==> config.mk <==
export PLATFORM = asap7
export DESIGN_NAME = sm4_rkey_buf
export DESIGN_NICKNAME = d
export VERILOG_FILES = /design/src/rtl/sm4_rkey_buf.sv
export SDC_FILE = /design/constraint.sdc
export NUM_CORES = 1
export LEC_CHECK = 0
export BUFFER_PORTS_ARGS = -buffer_cell BUFx4_ASAP7_75t_R
export CORE_MARGIN = 1
export CORE_UTILIZATION = 70
export CORNER = TC
export CTS_BUF_LIST = BUFx2_ASAP7_75t_R
export DETAILED_ROUTE_END_ITERATION = 12
export PLACE_DENSITY = 0.93
export SLEW_MARGIN = 20
export SYNTH_ARGS = -nofsm -noshare
export SYNTH_HDL_FRONTEND = slang
export SYNTH_SLANG_ARGS = --single-unit
==> constraint.sdc <==
# times in ps, capacitances in fF
create_clock -name clk_sys -period 762 [get_ports clk_sys]
set_clock_uncertainty 15 [all_clocks]
set_input_delay 152.4 -clock clk_sys [delete_from_list [all_inputs] [get_ports clk_sys]]
set_output_delay 152.4 -clock clk_sys [all_outputs]
set_load 0.5 [all_outputs]
==> src/rtl/sm4_rkey_buf.sv <==
// SM4 round-key buffer: captures the 32 expanded round keys once, then replays
// them one per request in encryption (rk0..rk31) or decryption (rk31..rk0) order.
module sm4_rkey_buf #(
    parameter int RKEY_W   = 32,
    parameter int RKEY_NUM = 32
) (
    input  logic              clk_sys,
    input  logic              sys_rst_n,
    input  logic              key_load_start,
    input  logic [RKEY_W-1:0] key2core_rkey,
    input  logic              key2core_rkey_vld,
    input  logic              core_blk_start,
    input  logic              dec_mode,
    input  logic              core_rkey_req,
    output logic [RKEY_W-1:0] rkey_out,
    output logic              rkey_out_vld,
    output logic [4:0]        rkey_out_idx,
    output logic              rkey_out_last,
    output logic              keys_ready,
    output logic              key_err
);
    localparam logic [1:0] EMPTY   = 2'd0;
    localparam logic [1:0] LOADING = 2'd1;
    localparam logic [1:0] READY   = 2'd2;

    logic [1:0]        state_q, state_d;
    logic [5:0]        wr_ptr_q, wr_ptr_d;
    logic [4:0]        rd_idx_q, rd_idx_d;
    logic              dec_q, dec_d;
    logic              key_err_q, key_err_d;
    logic [RKEY_W-1:0] rkey_q;
    logic              vld_q;
    logic [4:0]        idx_q;
    logic              last_q;
    logic [RKEY_W-1:0] mem_q [RKEY_NUM];

    logic       wr_en, rd_en, rd_dec;
    logic [4:0] rd_base, rd_addr;

    always_comb begin
        state_d   = state_q;
        wr_ptr_d  = wr_ptr_q;
        rd_idx_d  = rd_idx_q;
        dec_d     = dec_q;
        key_err_d = key_err_q;
        wr_en     = 1'b0;
        rd_en     = 1'b0;
        rd_base   = rd_idx_q;
        rd_dec    = dec_q;
        if (key_load_start) begin
            // A reload discards whatever beat or request shares its cycle.
            state_d   = LOADING;
            wr_ptr_d  = '0;
            key_err_d = 1'b0;
            rd_idx_d  = '0;
            dec_d     = 1'b0;
        end else begin
            case (state_q)
                LOADING: if (key2core_rkey_vld) begin
                    wr_en    = 1'b1;
                    wr_ptr_d = wr_ptr_q + 6'd1;
                    if (wr_ptr_q == 6'(RKEY_NUM - 1)) state_d = READY;
                end
                READY:   if (key2core_rkey_vld) key_err_d = 1'b1;
                default: ;
            endcase
            // Block start is folded in ahead of the read so a same-cycle
            // request fetches round 0 in the freshly sampled mode.
            if (core_blk_start) begin
                rd_base  = '0;
                rd_dec   = dec_mode;
                rd_idx_d = '0;
                dec_d    = dec_mode;
            end
            if (core_rkey_req && state_q == READY) begin
                rd_en    = 1'b1;
                rd_idx_d = rd_base + 5'd1;
            end
        end
        rd_addr = rd_dec ? (5'(RKEY_NUM - 1) - rd_base) : rd_base;
    end

    always_ff @(posedge clk_sys or negedge sys_rst_n) begin
        if (!sys_rst_n) begin
            state_q   <= EMPTY;
            wr_ptr_q  <= '0;
            rd_idx_q  <= '0;
            dec_q     <= 1'b0;
            key_err_q <= 1'b0;
            rkey_q    <= '0;
            vld_q     <= 1'b0;
            idx_q     <= '0;
            last_q    <= 1'b0;
        end else begin
            state_q   <= state_d;
            wr_ptr_q  <= wr_ptr_d;
            rd_idx_q  <= rd_idx_d;
            dec_q     <= dec_d;
            key_err_q <= key_err_d;
            vld_q     <= rd_en;
            if (rd_en) begin
                rkey_q <= mem_q[rd_addr];
                idx_q  <= rd_base;
                last_q <= (rd_base == 5'(RKEY_NUM - 1));
            end
        end
    end

    always_ff @(posedge clk_sys) begin
        if (wr_en) mem_q[wr_ptr_q[4:0]] <= key2core_rkey;
    end

    assign rkey_out      = rkey_q;
    assign rkey_out_vld  = vld_q;
    assign rkey_out_idx  = idx_q;
    assign rkey_out_last = last_q;
    assign keys_ready    = (state_q == READY);
    assign key_err       = key_err_q;
endmodule

==> asap7_excerpts/config.mk <==
# Excerpt of asap7/config.mk
# The design's config.mk overrides what is set with ?=.
export DONT_USE_CELLS          = *x1p*_ASAP7* *xp*_ASAP7*
export DONT_USE_CELLS          += SDF* ICG*
export IO_PLACER_H             ?= M4
export IO_PLACER_V             ?= M5
export MIN_ROUTING_LAYER       ?= M2
export MIN_CLK_ROUTING_LAYER   ?= M4
export MAX_ROUTING_LAYER       ?= M7
==> asap7_excerpts/tech.lef <==
# Excerpt of asap7/lef/asap7_tech_1x_201209.lef
LAYER M1
  TYPE ROUTING ;
  DIRECTION VERTICAL ;
  PITCH 0.036 ;
  WIDTH 0.018 ;
END M1
LAYER M2
  TYPE ROUTING ;
  DIRECTION HORIZONTAL ;
  WIDTH 0.018 ;
  PITCH 0.045 0.036 ;
END M2
LAYER M3
  TYPE ROUTING ;
  DIRECTION VERTICAL ;
  PITCH 0.036 ;
  WIDTH 0.018 ;
END M3
LAYER M4
  TYPE ROUTING ;
  DIRECTION HORIZONTAL ;
  PITCH 0.048 ;
  WIDTH 0.024 ;
END M4
LAYER M5
  TYPE ROUTING ;
  DIRECTION VERTICAL ;
  PITCH 0.048 ;
  WIDTH 0.024 ;
END M5
LAYER M6
  TYPE ROUTING ;
  DIRECTION HORIZONTAL ;
  PITCH 0.064 ;
  WIDTH 0.032 ;
END M6
LAYER M7
  TYPE ROUTING ;
  DIRECTION VERTICAL ;
  PITCH 0.064 ;
  WIDTH 0.032 ;
  TYPE ROUTING ;
  DIRECTION VERTICAL ;
END M7
# Excerpt of asap7/lef/asap7sc7p5t_28_R_1x_220121a.lef
SITE asap7sc7p5t
  CLASS CORE ;
  SIZE 0.054 BY 0.270 ;
END asap7sc7p5t
==> asap7_excerpts/setRC.tcl <==
# Excerpt of asap7/setRC.tcl
# Resistance in kohm and capacitance in fF, per um of wire. Final timing uses extracted values instead.
set_layer_rc -layer M2 -resistance 4.62311E-02 -capacitance 1.84542E-01
set_layer_rc -layer M3 -resistance 3.63251E-02 -capacitance 1.53955E-01
set_layer_rc -layer M4 -resistance 2.03083E-02 -capacitance 1.89434E-01
set_layer_rc -layer M5 -resistance 1.93005E-02 -capacitance 1.71593E-01
set_layer_rc -layer M6 -resistance 1.18619E-02 -capacitance 1.76146E-01
set_layer_rc -layer M7 -resistance 1.25311E-02 -capacitance 1.47030E-01
set_wire_rc -signal -resistance 3.23151E-02 -capacitance 1.73323E-01
set_wire_rc -clock -resistance 5.13971E-02 -capacitance 1.44549E-01
==> asap7_excerpts/cells.lib <==
/* Parts of the Liberty data used for synthesis and timing (excerpt, values as in the source).
   Cells: for some kinds of gate, the type with the most total area after synthesis. Some cells of
   the worst setup path after synthesis are included. Delay tables are given for some arcs of that
   path. Of an arc's conditions, only those that set its delay on the path are kept. The other
   tables are samples, cut to their first index points. Units and nominal conditions, the same in
   each file, are given once. Other cells, attributes and tables are omitted. */
/* asap7/lib/NLDM/asap7sc7p5t_AO_RVT_TT_nldm_211120.lib.gz */
library (asap7sc7p5t_AO_RVT_TT_nldm_211120) {
  delay_model : table_lookup;
  capacitive_load_unit (1,ff);
  leakage_power_unit : "1pW";
  time_unit : "1ps";
  voltage_unit : "1V";
  nom_temperature : 25;
  nom_voltage : 0.7;
  operating_conditions (PVT_0P7V_25C) {
    process : 1;
    temperature : 25;
    voltage : 0.7;
  }
  lu_table_template (delay_template_7x7_x1) {
    variable_1 : input_net_transition;
    variable_2 : total_output_net_capacitance;
  }
  cell (AO21x1_ASAP7_75t_R) {
    area : 0.08748;
    leakage_power () {
      value : 121.333;
    }
    pin (Y) {
      direction : output;
      function : "(A1 * A2) + (B)";
    }
    pin (A1) {
      direction : input;
      capacitance : 0.556025;
    }
    pin (A2) {
      direction : input;
      capacitance : 0.57002;
    }
    pin (B) {
      direction : input;
      capacitance : 0.570737;
    }
  }
  cell (AOI221x1_ASAP7_75t_R) {
    area : 0.20412;
    pin (Y) {
      direction : output;
      function : "(!A1 * !B1 * !C) + (!A1 * !B2 * !C) + (!A2 * !B1 * !C) + (!A2 * !B2 * !C)";
      timing () {
        related_pin : "A2";
        timing_sense : negative_unate;
        timing_type : combinational;
        when : "(A1 * B1 * !B2 * !C)";
        cell_rise (delay_template_7x7_x1) {
          index_1 ("5, 10, 20, 40, 80, 160, 320");
          index_2 ("0.72, 1.44, 2.88, 5.76, 11.52, 23.04, 46.08");
          values ( \
            "14.4664, 18.6713, 27.0234, 43.6717, 76.925, 143.402, 276.367", \
            "15.8554, 20.0742, 28.4322, 45.0903, 78.338, 144.818, 277.778", \
            "18.1658, 22.3926, 30.7628, 47.4459, 80.6962, 147.182, 280.154", \
            "21.5307, 26.2308, 34.9643, 51.6449, 84.9077, 151.416, 284.294", \
            "25.999, 31.4012, 41.4202, 59.3548, 92.7598, 158.997, 292.161", \
            "31.3393, 38.4292, 50.3569, 71.3296, 108, 174.951, 308.018", \
            "37.1367, 46.3431, 62.2556, 88.0229, 130.137, 204.63, 339.43" \
          );
        }
      }
    }
    pin (A1) {
      direction : input;
      capacitance : 0.882277;
    }
    pin (A2) {
      direction : input;
      capacitance : 0.835462;
    }
    pin (B1) {
      direction : input;
      capacitance : 0.88196;
    }
    pin (B2) {
      direction : input;
      capacitance : 0.841105;
    }
    pin (C) {
      direction : input;
      capacitance : 0.869254;
    }
  }
}
/* asap7/lib/NLDM/asap7sc7p5t_INVBUF_RVT_TT_nldm_220122.lib.gz */
library (asap7sc7p5t_INVBUF_RVT_TT_nldm_211120) {
  lu_table_template (delay_template_7x7_x1) {
    variable_1 : input_net_transition;
    variable_2 : total_output_net_capacitance;
  }
  cell (BUFx2_ASAP7_75t_R) {
    area : 0.0729;
    leakage_power () {
      value : 136.426;
    }
    pin (Y) {
      direction : output;
      function : "A";
      timing () {
        related_pin : "A";
        timing_sense : positive_unate;
        timing_type : combinational;
        cell_fall (delay_template_7x7_x1) {
          index_1 ("5, 10, 20, 40, 80, 160, 320");
          index_2 ("1.44, 2.88, 5.76, 11.52, 23.04, 46.08, 92.16");
          values ( \
            "18.469, 21.5177, 26.7805, 36.4587, 55.2937, 92.8053, 167.651", \
            "20.1543, 23.2247, 28.4881, 38.1668, 57.0363, 94.5265, 169.396", \
            "23.8343, 26.8191, 32.0155, 41.7962, 60.6564, 98.2173, 173.081", \
            "30.2713, 33.4216, 38.7057, 48.4234, 67.1997, 104.667, 179.54", \
            "39.1506, 42.5447, 48.1008, 57.9234, 76.8625, 114.324, 189.127", \
            "51.4428, 55.2048, 61.1634, 71.2342, 90.1515, 127.804, 202.553", \
            "67.8243, 72.1925, 78.8022, 89.4095, 108.375, 145.638, 220.33" \
          );
        }
      }
    }
    pin (A) {
      direction : input;
      capacitance : 0.534279;
    }
  }
}
/* asap7/lib/NLDM/asap7sc7p5t_SEQ_RVT_TT_nldm_220123.lib */
library (asap7sc7p5t_SEQ_RVT_TT_nldm_220123) {
  power_lut_template (passive_power_template_7x1) {
    variable_1 : input_transition_time;
  }
  cell (DFFHQNx1_ASAP7_75t_R) {
    area : 0.2916;
    leakage_power () {
      value : 229.737;
    }
    pin (QN) {
      direction : output;
      function : "IQN";
    }
    pin (CLK) {
      direction : input;
      capacitance : 0.474736;
      internal_power () {
        when : "(!D * !QN)";
        fall_power (passive_power_template_7x1) {
          index_1 ("5, 10, 20");
          values ( \
            "0.573837, 0.570405, 0.564506" \
          );
        }
      }
    }
    pin (D) {
      direction : input;
      capacitance : 0.558822;
    }
    ff (IQN,IQNN) {
      clocked_on : "CLK";
      next_state : "!D";
    }
  }
}
/* asap7/lib/NLDM/asap7sc7p5t_SIMPLE_RVT_TT_nldm_211120.lib.gz */
library (asap7sc7p5t_SIMPLE_RVT_TT_nldm_211120) {
  cell (NOR2x1_ASAP7_75t_R) {
    area : 0.08748;
    leakage_power () {
      value : 82.0628;
    }
    pin (Y) {
      direction : output;
      function : "(!A * !B)";
    }
    pin (A) {
      direction : input;
      capacitance : 1.00136;
    }
    pin (B) {
      direction : input;
      capacitance : 1.01718;
    }
  }
}
== Word level (Yosys, flattened, before mapping) ==
Memories as Yosys holds them, arrays and structs flattened. A register that Yosys moved wholly into a read port is not among the register bits.
Index checks and enable logic that the tools add are counted.
Storage, ports and cells
  register bits after elaboration: 22
  memory bits (writable): 1024
  bits of input ports: 39
  output and inout bits: 41
  logic and storage cells: 51
  memories: 1
Cells by class
  add/subtract/negate cells: 3
  eq/ne operators: 4
  mux-type cells: 26
  reduce and logical (&&, ||, !) cells: 9
Memory list
  mem_q: depth 32, bits a word 32, rd ports 1, clocked after memory_dff 1, write ports 1, RTL line 35  | logic [RKEY_W-1:0] mem_q [RKEY_NUM];
Operator list (number)
  $mux 5: 6
  $mux 6: 3
  $mux 1: 13
  $mux 2: 4
  $reduce_bool 2->1: 4
  $add 6x1->6 const B: 1
  $eq 6x5->1 const B: 1
  $add 5x1->5 const B: 1
  $eq 5x5->1 const B: 1
  $sub 5x5->5 const A: 1
  $reduce_and 2->1: 2
  $reduce_and 3->1: 1
  $eq 2x1->1 const B: 1
  $eq 2x2->1 const B: 1
  $logic_and 1x1->1: 1
  $logic_not 1->1: 1

== Depth between registers and ports, before layout ==
  word-level depth: 5
  depth in mapped cells: 10
  gate-level depth less buffers: 7

== Least setup slack after synthesis ==
Ideal clock, no wire load.
  kind: input port to flip-flop
  start point: input port core_blk_start
  end point: register rkey_q[11], in the netlist rkey_out[11] (read register of mem_q)
  setup time: 28.2 ps
  arrival: 406.5 ps
  required time: 718.8 ps
  path slack: 312.3 ps
  stages on the path: 9
  buffers on the path: 2
  path through: INVx1 OR3x1 BUFx2 BUFx2 AND3x1 AO221x1 OA211x2 OR4x1 AOI221x1
Between the ends
  word-level cells in the longest chain between the ends: 5
  elaborated cells between the ends (all ways): 7
RTL lines
  start: declaration: RTL line 12  | input logic core_blk_start,
  $mux 5
  $mux 5 (2 in a row): RTL line 50  | if (key_load_start) begin
  $sub 5x5->5: RTL line 80  | rd_addr = rd_dec ? (5'(RKEY_NUM - 1) - rd_base) : rd_base;
  $mux 5 (*): RTL line 80
  end: declaration: RTL line 31  | logic [RKEY_W-1:0] rkey_q;
Mark *: on every way between the ends. The rest lies on a longest branch, timed or not. The select of a mux whose other input is x is not followed.
A chain may end at the register's enable or synchronous reset.

== Worst setup path after layout ==
  start point: register dec_q
  end point: register rkey_q[10], in the netlist rkey_out[10] (read register of mem_q)
Between the ends
  word-level cells in the longest chain between the ends: 3
RTL lines
  start: declaration: RTL line 29  | logic dec_q, dec_d;
  start signal: assignment: RTL line 88  | dec_q <= 1'b0;
  start signal: assignment: RTL line 98  | dec_q <= dec_d;
  $mux 1
  $mux 1 (*): RTL line 50
  $mux 5 (*): RTL line 80
Mark *: on every way between the ends. The rest lies on a longest branch, timed or not.

== The excerpt's cells in the synthesized netlist ==
Instances and area
  DFFHQNx1: number 1024, total area 298.598 sq um
  AO21x1: number 1409, total area 123.259 sq um
  NOR2x1: number 1067, total area 93.341 sq um
  BUFx2: number 636, total area 46.364 sq um
  AOI221x1: number 32, total area 6.532 sq um
  types not in the excerpt (24): number 1722, total area 194.556 sq um
  total: number 5890, total area 762.651 sq um

== Cell delays on the worst setup path before layout ==
Ideal clock, no wire load.
Start of the path
  kind: input port to flip-flop
  arrival at the input port: 152.4 ps
Arcs
  INVx1: arc A to Y, edge in and out rise to fall, slew at the input 0.0 ps, fanout 4, load 2.55 fF, arc delay 10.2 ps, arrival at the output 162.6 ps
  OR3x1: arc B to Y, edge in and out fall to fall, slew at the input 18.4 ps, fanout 5, load 3.09 fF, arc delay 40.9 ps, arrival at the output 203.5 ps
  BUFx2: arc A to Y, edge in and out fall to fall, slew at the input 27.5 ps, fanout 10, load 5.34 fF, arc delay 33.7 ps, arrival at the output 237.2 ps
  BUFx2: arc A to Y, edge in and out fall to fall, slew at the input 22.6 ps, fanout 10, load 5.41 fF, arc delay 32.2 ps, arrival at the output 269.5 ps
  AND3x1: arc B to Y, edge in and out fall to fall, slew at the input 22.7 ps, fanout 1, load 0.48 fF, arc delay 19.6 ps, arrival at the output 289.0 ps
  AO221x1: arc C to Y, edge in and out fall to fall, slew at the input 7.1 ps, fanout 1, load 0.39 fF, arc delay 28.2 ps, arrival at the output 317.2 ps
  OA211x2: arc B to Y, edge in and out fall to fall, slew at the input 10.1 ps, fanout 1, load 0.57 fF, arc delay 34.4 ps, arrival at the output 351.7 ps
  OR4x1: arc D to Y, edge in and out fall to fall, slew at the input 12.6 ps, fanout 1, load 0.84 fF, arc delay 38.8 ps, arrival at the output 390.5 ps
  AOI221x1: arc A2 to Y, edge in and out fall to rise, slew at the input 14.9 ps, fanout 1, load 0.56 fF, arc delay 16.1 ps, arrival at the output 406.5 ps
End of the path
  arrival: 406.5 ps
  required time: 718.8 ps
  path slack: 312.3 ps

==> impl_metrics.ini <==
[synth]
synth.top_cells.by_count = AO21x1, NOR2x1, DFFHQNx1
synth_area_um2 = 763
netlist_instances = 5890
synth_area_leader_cell = DFFHQNx1
ys_types = 29
yosysSeqAreaShare_pct = 41.8
synth.area.top_cells = DFFHQNx1, AO21x1, NOR2x1, BUFx2, AND3x1
synth_most_common_cell = AO21x1
synth_top_area_share_pct = 39.2
ys.flop_type = DFFHQNx1
async_reset_ff_share_pct = 5.01
yosysWarningCount = 1
syn_area_per_cell_um2 = 0.129
synth_seq_cells = 1078

[power]
leakage_uw = 0.711
power.share.clock_pct = 27.9
powerDensity_nw_per_um2 = 4360
vdd_ir_drop_max_v = 0.00189
sequentialPowerShare_pct = 56.1
p_switching_uw = 936
power_frac_comb_pct = 16.0
netSwitchingFraction_pct = 28.0
internal-power_uw = 2410

[worst_setup_path]
end_kind = register
worstSetupPathType = reg -> reg
arrival_ps = 690
crit_fanout = 113
worst_setup_path_start_kind = register
cp_data_required_time_ps = 870

[clocking]
cts_tree = done
cts_resized = 0
clock_tree.root_cell = BUFx2
cts_sinks = 1078
clockBufferDepth = 3
postCtsHoldBufs = 1
cts_buffers = 179
cts_max_level = 4
clock_latency_ps = 152
postCtsSetupBuffers = 0
clkTransAtPathRegs_ps = 29

[placed_design]
routabilityCongestion = 0.593
place_inst = 5767
preCtsSetupSlack_ps = 109
port_buffers = 79
dp_hpwl_um = 9600

[drt]
finalWirelength_um = 17400
vias_per_cell = 9.00
vias = 54500
drtIter0Drc = 1738
remaining_drc_errors = 0
wl_per_cell_um = 2.88
firstDrtPassIters = 6
ant_nets = 0

[hold_path]
hold_path_class = in -> reg

[die]
rows = 121
floorplan.die_area_um2 = 1230
start_util_pct = 70.9
fp.dieH_um = 35.0
die_x_um = 35.0
ios = 80
core_area_um2 = 1080

[global_route]
grt_pass1_vias = 48700
grt_start_max_net_pins = 178
grt_first_pass_wirelength_um = 26200
overflow = 0
grt_use_total_pct = 16.6

[timing]
slew_headroom_pct = -22.1
hold_violations = 0
setup_violations = 0
period_minus_slack_ps = 582
finalCritPeriodShare_pct = 76.3
worst_slew_pin_slew_ps = 391
hold_slack_ps = 24.0
report.final.slew_viol_count = 193
fin_ws_ps = 180
tns_ps = 0
rsz0062_at_grt = false
max_freq_mhz = 1720

[cells_and_area]
fill_cells = 5155
antenna_cells = 0
final_cell_count_no_fill = 6054
drive_gt1_share_pct = 22.4
area_growth_pct = 0.577
nNetsFinal = 5690

[job]
drv_cap = 0

[run_status]
status = complete, but fails checks
violations = max-slew violations
-- worst paths after layout --
check                                                 start                          end  slack (ps)  cells past startpoint
worst max-delay path                        dec_q$_DFF_PN0_     rkey_out[10]$_DFFE_PN0P_         180                      8
worst min-delay path                         core_blk_start        rd_idx_q[4]$_DFF_PN0_          24                      3
worst max register to register              dec_q$_DFF_PN0_     rkey_out[10]$_DFFE_PN0P_         180                      8
worst min register to register  rkey_out_idx[4]$_DFFE_PN0P_  rkey_out_idx[4]$_DFFE_PN0P_          41                      1
max in group asynchronous                         sys_rst_n      rkey_out[7]$_DFFE_PN0P_         643                      2
min in group asynchronous                         sys_rst_n  rkey_out_idx[2]$_DFFE_PN0P_          25                      2
-- sequential cells by signal, summed over array words and instances (netlist names) --
name,count
rd_idx_q,5
state_q,2
rkey_out,32
rkey_out_vld,1
rkey_out_last,1
wr_ptr_q,6
key_err,1
mem_q,1024
rkey_out_idx,5
dec_q,1
-- critical path, stage by stage (launching register included) --
cell         delay (ps)
DFFASRHQNx1          98
XNOR2x1              49
AO21x2               42
BUFx6f               29
AND3x1               60
AO221x1              32
OA211x2              37
OR4x1                50
AOI221x1             20
-- power by group through the flow --
stage | Clock [uW] | Combinational, uW | Sequential, uW
finish | 934 | 536 | 1880
global route | 983 | 555 | 1880
CTS | 923 | 527 | 1880
detailed placement | 0 | 525 | 1940
global placement | 0 | 519 | 1940
floorplan | 0 | 476 | 1930
-- layer usage --
metal	track usage (%)	vias to the layer above	routed length [um]
M4	4.44	469	3160
M1	-	20000	-
M7	0	-	0
M3	35.1	5149	8550
M5	3.22	12	445
M2	38.1	28800	5270
M6	0	0	21
-- final cells by class --
type	count	area, um2	area share, %
clock buffer	259	18.9	2.46
clock inverter	22	1.39	0.181
inverter	59	2.62	0.342
multi-input combinational	4100	393	51.3
sequential	1078	319	41.6
tap	303	8.84	1.15
tie	54	2.36	0.308
timing repair buffer	179	20.7	2.70
-- placed cells by master, fill, tap and decap left out, types with 57 or more instances in the layout --
cell type / count
AND2x2: 281
AND3x1: 526
AO21x1: 1408
AO221x1: 128
BUFx2: 261
BUFx4: 79
DFFHQNx1: 1024
INVx1: 57
NOR2x1: 1067
OA211x2: 129
OA21x2: 132
OA22x2: 256
OR4x1: 65
-- through the flow --
stage	instance area (um2)	util [%]	power, uW
after floorplan	765	-	2410
after global placement	745	69.2	2460
after detailed placement	745	69.2	2470
after CTS	765	71.1	3330
after global routing	767	71.3	3420
final	767	71.3	3350
-- cell families (layout without fill, tap and decap cells) --
logic type / after synthesis / in the layout / synth area share, %
flip-flops: 1078 / 1078 / 41.8
AO/OA/AOI/OAI: 2097 / 2097 / 28.3
XOR/XNOR: 12 / 12 / 0.254
buffers and inverters: 711 / 519 / 6.61
other: 1 / 54 / 0.00574
AND/OR/NAND/NOR: 1991 / 1991 / 23.0
Power figures use the tool's default switching activity.
